## src/rtl/jpeg_bit_packer.sv

```systemverilog
// JPEG entropy-coded segment packer: appends variable-length codes MSB-first into a
// 32-bit accumulator, emits bytes with 0xFF/0x00 stuffing, and pads/drains on flush.
module jpeg_bit_packer (
  input  logic        clk_i,
  input  logic        rst_i,
  input  logic        code_valid_i,
  input  logic [15:0] code_bits_i,
  input  logic [4:0]  code_len_i,
  output logic        code_ready_o,
  input  logic        flush_i,
  output logic        byte_valid_o,
  output logic [7:0]  byte_data_o,
  input  logic        byte_ready_i,
  output logic        flush_done_o
);

  typedef enum logic [1:0] {
    S_RUN   = 2'd0,
    S_PAD   = 2'd1,
    S_DRAIN = 2'd2,
    S_DONE  = 2'd3
  } state_t;

  state_t      state_q, state_d;
  logic [31:0] acc_q, acc_d;
  logic [5:0]  cnt_q, cnt_d;
  logic        stuff_q, stuff_d;
  logic        byte_valid_q, byte_valid_d;
  logic [7:0]  byte_data_q, byte_data_d;

  logic [4:0]  app_len_s;
  logic [15:0] app_bits_s;
  logic        free_s;
  logic        accept_s;

  assign code_ready_o = (state_q == S_RUN) && (cnt_q <= 6'd16) && !stuff_q && !rst_i;
  assign free_s       = !byte_valid_q || byte_ready_i;
  assign accept_s     = code_valid_i && code_ready_o;
  assign byte_valid_o = byte_valid_q;
  assign byte_data_o  = byte_data_q;
  assign flush_done_o = (state_q == S_DONE);

  // Clamped length and masked code bits of the accepted code; zero when nothing is taken.
  always_comb begin
    app_len_s  = 5'd0;
    app_bits_s = 16'h0000;
    if (accept_s) begin
      app_len_s  = (code_len_i > 5'd16) ? 5'd16 : code_len_i;
      app_bits_s = code_bits_i & (16'hFFFF >> (5'd16 - app_len_s));
    end else begin
      app_len_s  = 5'd0;
    end
  end

  // Byte extraction, code append, flush padding and flush sequencing.
  always_comb begin
    state_d      = state_q;
    acc_d        = acc_q;
    cnt_d        = cnt_q;
    stuff_d      = stuff_q;
    byte_valid_d = byte_valid_q;
    byte_data_d  = byte_data_q;

    if (free_s) begin
      if (stuff_q) begin
        byte_valid_d = 1'b1;
        byte_data_d  = 8'h00;
        stuff_d      = 1'b0;
      end else if (cnt_q >= 6'd8) begin
        byte_valid_d = 1'b1;
        byte_data_d  = acc_q[31:24];
        acc_d        = {acc_q[23:0], 8'h00};
        cnt_d        = cnt_q - 6'd8;
        stuff_d      = (acc_q[31:24] == 8'hFF);
      end else begin
        byte_valid_d = 1'b0;
      end
    end else begin
      byte_valid_d = byte_valid_q;
    end

    // New bits land directly below whatever survives this cycle's extraction.
    acc_d = acc_d | ({16'h0000, app_bits_s} << (6'd32 - cnt_d - {1'b0, app_len_s}));
    cnt_d = cnt_d + {1'b0, app_len_s};

    case (state_q)
      S_RUN: begin
        if (flush_i) begin
          state_d = S_PAD;
        end else begin
          state_d = S_RUN;
        end
      end
      S_PAD: begin
        if (cnt_d[2:0] != 3'd0) begin
          acc_d = acc_d | ({24'h000000, 8'hFF >> cnt_d[2:0]} << (6'd24 - {cnt_d[5:3], 3'b000}));
          cnt_d = {cnt_d[5:3], 3'b000} + 6'd8;
        end else begin
          cnt_d = cnt_d;
        end
        state_d = S_DRAIN;
      end
      S_DRAIN: begin
        if ((cnt_q == 6'd0) && !stuff_q && !byte_valid_q) begin
          state_d = S_DONE;
        end else begin
          state_d = S_DRAIN;
        end
      end
      S_DONE: begin
        state_d = S_RUN;
      end
      default: begin
        state_d = S_RUN;
      end
    endcase
  end

  // State and datapath registers.
  always_ff @(posedge clk_i or posedge rst_i) begin
    if (rst_i) begin
      state_q      <= S_RUN;
      acc_q        <= 32'h0000_0000;
      cnt_q        <= 6'd0;
      stuff_q      <= 1'b0;
      byte_valid_q <= 1'b0;
      byte_data_q  <= 8'h00;
    end else begin
      state_q      <= state_d;
      acc_q        <= acc_d;
      cnt_q        <= cnt_d;
      stuff_q      <= stuff_d;
      byte_valid_q <= byte_valid_d;
      byte_data_q  <= byte_data_d;
    end
  end

endmodule

```

## config.mk

```make
export PLATFORM = asap7
export DESIGN_NAME = jpeg_bit_packer
export DESIGN_NICKNAME = d
export VERILOG_FILES = /design/src/rtl/jpeg_bit_packer.sv
export SDC_FILE = /design/constraint.sdc
export NUM_CORES = 1
export LEC_CHECK = 0
export BUFFER_PORTS_ARGS = -buffer_cell BUFx2_ASAP7_75t_R
export CAP_MARGIN = 10
export CORE_ASPECT_RATIO = 0.6
export CORE_MARGIN = 2
export CORE_UTILIZATION = 45
export CORNER = TC
export CTS_CLUSTER_DIAMETER = 5
export CTS_CLUSTER_SIZE = 12
export DETAILED_ROUTE_END_ITERATION = 10
export GPL_TIMING_DRIVEN = 0
export PLACE_DENSITY = 0.68
export SLEW_MARGIN = 15
export SYNTH_ARGS = -nofsm -noshare
export SYNTH_HDL_FRONTEND = slang
export SYNTH_SLANG_ARGS = --single-unit
```

## constraint.sdc

```tcl
# times in ps, capacitances in fF
create_clock -name clk_i -period 1178 [get_ports clk_i]
set_input_delay 58.9 -clock clk_i [delete_from_list [all_inputs] [get_ports clk_i]]
set_output_delay 58.9 -clock clk_i [all_outputs]
set_load 1 [all_outputs]
```

==> results of run 1 <==
## cells by family (layout without fill, tap and decap cells)
family                   Yosys count  count (layout)
flip-flops                        50              50
buffers and inverters             84             129
adder cells (fa/ha/maj)            5               5
AND/OR/NAND/NOR                  207             207
XOR/XNOR                          18              18
AO/OA/AOI/OAI                    202             202
other                              1              50
## metal layers
metal / vias up / part of all wire (%) / GRT usage [%]
M7: - / 0 / 0
M6: 0 / 0 / 0
M5: 0 / 1.6 / 1.16
M4: 34 / 15 / 3.00
M3: 572 / 41 / 13.4
M2: 3560 / 42 / 23.0
M1: 2237 / - / -
## placed cells by master, fill, tap and decap left out, types with 20 or more instances in the layout
| master | n |
|---|---|
| NOR2x1 | 29 |
| OR3x1 | 24 |
| BUFx2 | 61 |
| DFFASRHQNx1 | 50 |
| OA211x2 | 30 |
| NAND2x1 | 22 |
| AO21x1 | 40 |
| OR2x2 | 20 |
| TIEHIx1 | 50 |
| AND3x1 | 28 |
| AND2x2 | 45 |
| OA21x2 | 30 |
| AO221x1 | 33 |
| AND4x1 | 20 |
| INVx1 | 44 |
## state kept, by name, summed over array words and instances, names as in the netlist
register and flops:
byte_data_o 8, cnt_q 6, state_q 2, byte_valid_o 1
acc_q 32, stuff_q 1
## worst max-delay path, delay by kind of cell, from the launching register on
family | cells | cell delay [ps]
AO/OA/AOI/OAI | 2 | 70
adder cells (fa/ha/maj) | 2 | 116
flip-flops | 1 | 74
buffers and inverters | 3 | 84
AND/OR/NAND/NOR | 7 | 240
## through the flow
| step | std cells | cell area [µm²] | total power, mW | util [%] |
|---|---|---|---|---|
| after floorplan | 616 | 74.9 | 0.448 | - |
| after CTS | 731 | 80.9 | 0.543 | 52.5 |
| after global routing | 731 | 80.9 | 0.568 | 52.5 |
| final | 731 | 80.9 | 0.549 | 52.5 |
| after global placement | 721 | 79.5 | 0.509 | 51.6 |
| after detailed placement | 723 | 80.0 | 0.514 | 51.9 |
## final timing paths
path	from	slack (ps)	cells past startpoint	endpoint
max	cnt_q[1]	586	14	acc_q[26]
min	rst_i	4	2	cnt_q[1]
max reg2reg	cnt_q[1]	586	14	acc_q[26]
min reg2reg	acc_q[30]	54	1	byte_data_o[6]
max in group asynchronous	rst_i	1075	4	acc_q[7]
min in group clk_i	byte_ready_i	22	3	stuff_q
## layout make-up
class                   instances  area (µm²)
plain buffers                  39        3.35
clock buffers                   5       0.510
clock inverters                 3       0.350
fillers                       835        73.2
inverters                      45        1.98
multi-input cells             432        48.4
flip-flops and latches         50        19.0
well taps                      70        2.04
tie cells                      50        2.19
repair buffers                 37        3.08
## power groups by stage
stage	registers, mW	logic, mW	clock network [mW]
6_report	0.0961	0.425	0.0288
5_1_grt	0.0977	0.439	0.0310
4_1_cts	0.0962	0.418	0.0292
3_5_place_dp	0.0979	0.416	0
3_3_place_gp	0.0975	0.412	0
2_1_floorplan	0.0950	0.354	0
==> results.cfg, run 1 <==
[status]
run_status = finished clean

[timing]
post-route-period-util_pct = 50.3
skew_ps = 7.12
setup_viol = 0
layout_setup_ws_ps = 586
slew_headroom_pct = 50.9
fmax_ghz = 1.69
rsz0062_at_grt = false
period_minus_slack_ps = 592
worst_pin_slew_ps = 157
finalHoldViolCount = 0
slew_viol_final = 0
setup_tns_ps = 0
whs_ps = 4.43

[pwr]
power.leakage_nw = 64.6
p_sw_share_pct = 49.2
powerDensity_nw_per_um2 = 6790
seqPwrFrac_pct = 17.5
ir_worst_vdd_uv = 2620
p_int_mw = 0.279
p_clk_share_pct = 5.2
power.switching_mw = 0.270
share_comb_of_total_power_pct = 77.3

[drt]
avgRoutedWirePerCell_um = 2.72
drtPass1Iterations = 4
ant_nets = 0
drt-total-wl_um = 1990
routed_via_density = 8.76
m4WireLength_um = 307
m2_length_um = 829
route.m3.wl_um = 817
via_count = 6403
drc_errors = 0
drt_iter0_drc = 249

[global_routing]
grt_use_total_pct = 8.25
grt.overflow.total = 0
grt_pass1_wl_um = 3030
grt_max_degree = 23
grt_pass1_vias = 5496

[yosys]
yosysTopAreaCellShare_pct = 26.1
yosys_warnings = 1
syn_avg_cell_area_um2 = 0.128
synth_compound_area_share_pct = 35.1
ys_seq_area_share_pct = 26.1
synth_comb_area_leader = compound AO/OA/AOI/OAI gates
synthAdderAreaFrac_pct = 1.20
synth_top_area_cell = DFFASRHQNx1
synth.most_common_cell = DFFASRHQNx1
synth_common_cells = 50 x DFFASRHQNx1, 45 x AND2x2, 45 x INVx1
synth_xor_xnor_area_share_pct = 3.99
ys_ff_latch = 50
synthArstFlopShare_pct = 100
ys_top_cells_by_area = DFFASRHQNx1 26%, AO221x1 6.6%, AND2x2 5.4%
synth.distinct_cells = 46
synth-simple-area-share_pct = 26.3
synthCells = 567
syn_area_um2 = 72.7
synth_ff_type = DFFASRHQNx1

[placed_design]
io_buffer_count = 35
place_ws_ps = 580
dp_hpwl_um = 1620
routabilityCongestion = 0.646

[floorplanning]
coreArea_um2 = 154
die_area_um2 = 283
io_pins = 37
die_h_um = 13.8
start_util_pct = 47.2
dieWidth_um = 20.4
rows = 35

[layout]
area_growth_pct = 11.2
drive_gt1_share_pct = 38.7
diodes = 0
finalNetCount = 689

[worst_hold_path]
hold_path.class = in2async

[clock_tree]
postCtsSetupRepairBufs = 0
cts_num_sinks = 50
cts.clk_slew.worst_paths_ps = 33
cts_tree = built
hold_buffers = 0
clk_path_buf_depth = 2
htree_levels = 2
cts_root_buffer = BUFx4
ctsResizeCount = 0
clock_latency_ps = 64
cts_buffers = 5

[flow_run]
maxCapViolCount = 0

[setup_path]
crit_type = reg2reg
crit_fanout = 10
critPathArrivalTime_ps = 651
critPathRequiredTime_ps = 1237
worstPathCellList = BUFx3 > AND4x1 > OR2x2 > BUFx3 > NAND2x1 > OR3x1 > FAx1 > INVx1 > FAx1 > OR3x1 > AND2x2 > AND2x2 > AO221x1 > AO221x1
cp_slowest_cell = FAx1
start_kind = flop
crit_path_end_kind = flop
max_stage_delay_ps = 93
Note: power is estimated with default switching activity, not from simulation.
==> inputs of run 2 (changes only) <==
--- a/config.mk
+++ b/config.mk
@@ -15,7 +15,7 @@
 export CTS_CLUSTER_SIZE = 12
 export DETAILED_ROUTE_END_ITERATION = 10
 export GPL_TIMING_DRIVEN = 0
-export PLACE_DENSITY = 0.68
+export PLACE_DENSITY = 0.71
 export SLEW_MARGIN = 15
 export SYNTH_ARGS = -nofsm -noshare
 export SYNTH_HDL_FRONTEND = slang
==> constraint.sdc (replaced) <==
# times in ps, capacitances in fF
create_clock -name clk_i -period 482 [get_ports clk_i]
set_input_delay 24.1 -clock clk_i [delete_from_list [all_inputs] [get_ports clk_i]]
set_output_delay 24.1 -clock clk_i [all_outputs]
set_load 1 [all_outputs]
==> results.cfg, run 2 (synthesized netlist as in run 1, its figures left out) <==
[status]
run_status = complete, but fails checks
violations = negative hold slack, negative setup slack

[setup_path]
critPathRequiredTime_ps = 541
critPathArrivalTime_ps = 555
crit_type = reg2reg
crit_path_end_kind = flop
crit_fanout = 7
start_kind = flop

[layout]
multi_input_area_um2 = 49.9
finalInstanceArea_um2 = 87.8
final_cell_mix = 56 x BUFx2, 50 x DFFASRHQNx1, 50 x TIEHIx1, 48 x BUFx3, 42 x INVx1
largest-register = acc_q
drive_gt1_share_pct = 45.0
diodes = 0
area_growth_pct = 20.7
seq_area_um2 = 19.0
nFillCells = 831
largest_reg_flops = 32
final_common_cell = BUFx2
finalNetCount = 737

[drt]
via_count = 6746
avgRoutedWirePerCell_um = 2.71
drt-total-wl_um = 2110
routed_via_density = 8.66
ant_nets = 0
drtPass1Iterations = 4
drc_errors = 0
drt_iter0_drc = 213

[timing]
setup_viol = 25
whs_ps = -2.97
finalHoldViolCount = 3
rsz0062_at_grt = true
post-route-period-util_pct = 103
worst_pin_slew_ps = 194
period_minus_slack_ps = 496
layout_setup_ws_ps = -14.1
slew_viol_final = 0
skew_ps = 7.08
setup_tns_ps = -157
fmax_ghz = 2.02
slew_headroom_pct = 39.2

[clock_tree]
htree_levels = 2
cts_num_sinks = 50
clk_path_buf_depth = 2
clock_latency_ps = 64
cts_tree = built
cts_buffers = 5
cts.clk_slew.worst_paths_ps = 35
cts_root_buffer = BUFx4

[flow_run]
maxCapViolCount = 0

[global_routing]
grt_pass1_vias = 5773
grt.overflow.total = 0
grt_use_total_pct = 8.65
grt_max_degree = 54
grt_pass1_wl_um = 3160

[placed_design]
routabilityCongestion = 0.648
dp_hpwl_um = 1610
place_area_um2 = 80.3
io_buffer_count = 35

[floorplanning]
coreArea_um2 = 154
rows = 35
io_pins = 37
dieWidth_um = 20.4
die_area_um2 = 283
die_h_um = 13.8
start_util_pct = 47.2

[pwr]
ir_worst_vdd_uv = 8150
powerDensity_nw_per_um2 = 18300
power.leakage_nw = 75.8

[worst_hold_path]
hold_path.class = in2async
## run 2: critical path: stages, from the launching register on
cell	delay [ps]
DFFASRHQNx1	64
BUFx6f	22
AND4x2	42
OR2x2	29
NAND2x2	13
OA211x2	34
AO21x1	28
FAx1	31
XNOR2x2	45
XNOR2x2	40
AND2x4	28
BUFx6f	19
AO22x2	26
AO21x2	29
AO221x1	34
## run 2: area by class of cell
cell class | count | share of cell area, %
multi-input combinational | 432 | 56.9
sequential | 50 | 21.6
timing repair buffer | 91 | 9.04
buffer | 33 | 3.92
tie | 50 | 2.49
inverter | 45 | 2.33
tap | 70 | 2.33
clock inverter | 3 | 0.847
clock buffer | 5 | 0.581
## run 2: per-layer routing
metal	wire (µm)	vias to the layer above	track usage (%)
M7	0	-	0
M6	0	0	0
M5	42	2	1.29
M4	386	63	3.89
M3	873	694	14.4
M2	807	3656	22.9
M1	-	2331	-
## run 2: metrics by stage
step | instances | utilization (%) | hold WS [ps] | power [mW] | worst slack, ps
6_report | 779 | 57.0 | -2.97 | 1.61 | -14.1
3_5_place_dp | 721 | 52.1 | 57.7 | 1.29 | -80.0
3_3_place_gp | 721 | 52.1 | 57.5 | 1.28 | -77.2
4_1_cts | 770 | 56.1 | 4.43 | 1.52 | -19.2
5_1_grt | 779 | 57.0 | 0.490 | 1.65 | -24.3
2_1_floorplan | 616 | - | 37.4 | 1.13 | -22.9
## run 2: final timing paths
| path | from | endpoint | slack, ps | depth (start not counted) |
|---|---|---|---|---|
| hold / removal | rst_i | cnt_q[0] | -3 | 3 |
| hold reg to reg | byte_data_o[7] | byte_data_o[7] | 56 | 1 |
| max in group asynchronous | rst_i | acc_q[12] | 420 | 3 |
| min in group clk_i | byte_ready_i | byte_valid_o | 3 | 4 |
| setup reg to reg | cnt_q[0] | acc_q[26] | -14 | 14 |
| setup / recovery | cnt_q[0] | acc_q[26] | -14 | 14 |
## run 2: repair_timing
| item | in CTS | in global routing |
|---|---|---|
| setup endpoints to repair | 35 | 35 |
| endpoints found under the hold margin | 19 | 0 |
| setup buffers | 38 | 14 |
| pin swaps | 36 | 27 |
| hold buffers | 3 | 0 |
| gates resized for setup | 23 | 11 |
| gates cloned | 1 | 0 |
## run 2: power by group
part           internal (mW)  switching [mW]  total [mW]
Sequential             0.192          0.0387       0.231
Clock                 0.0235          0.0480      0.0715
Combinational          0.656           0.647        1.30
Total                  0.871           0.734        1.61
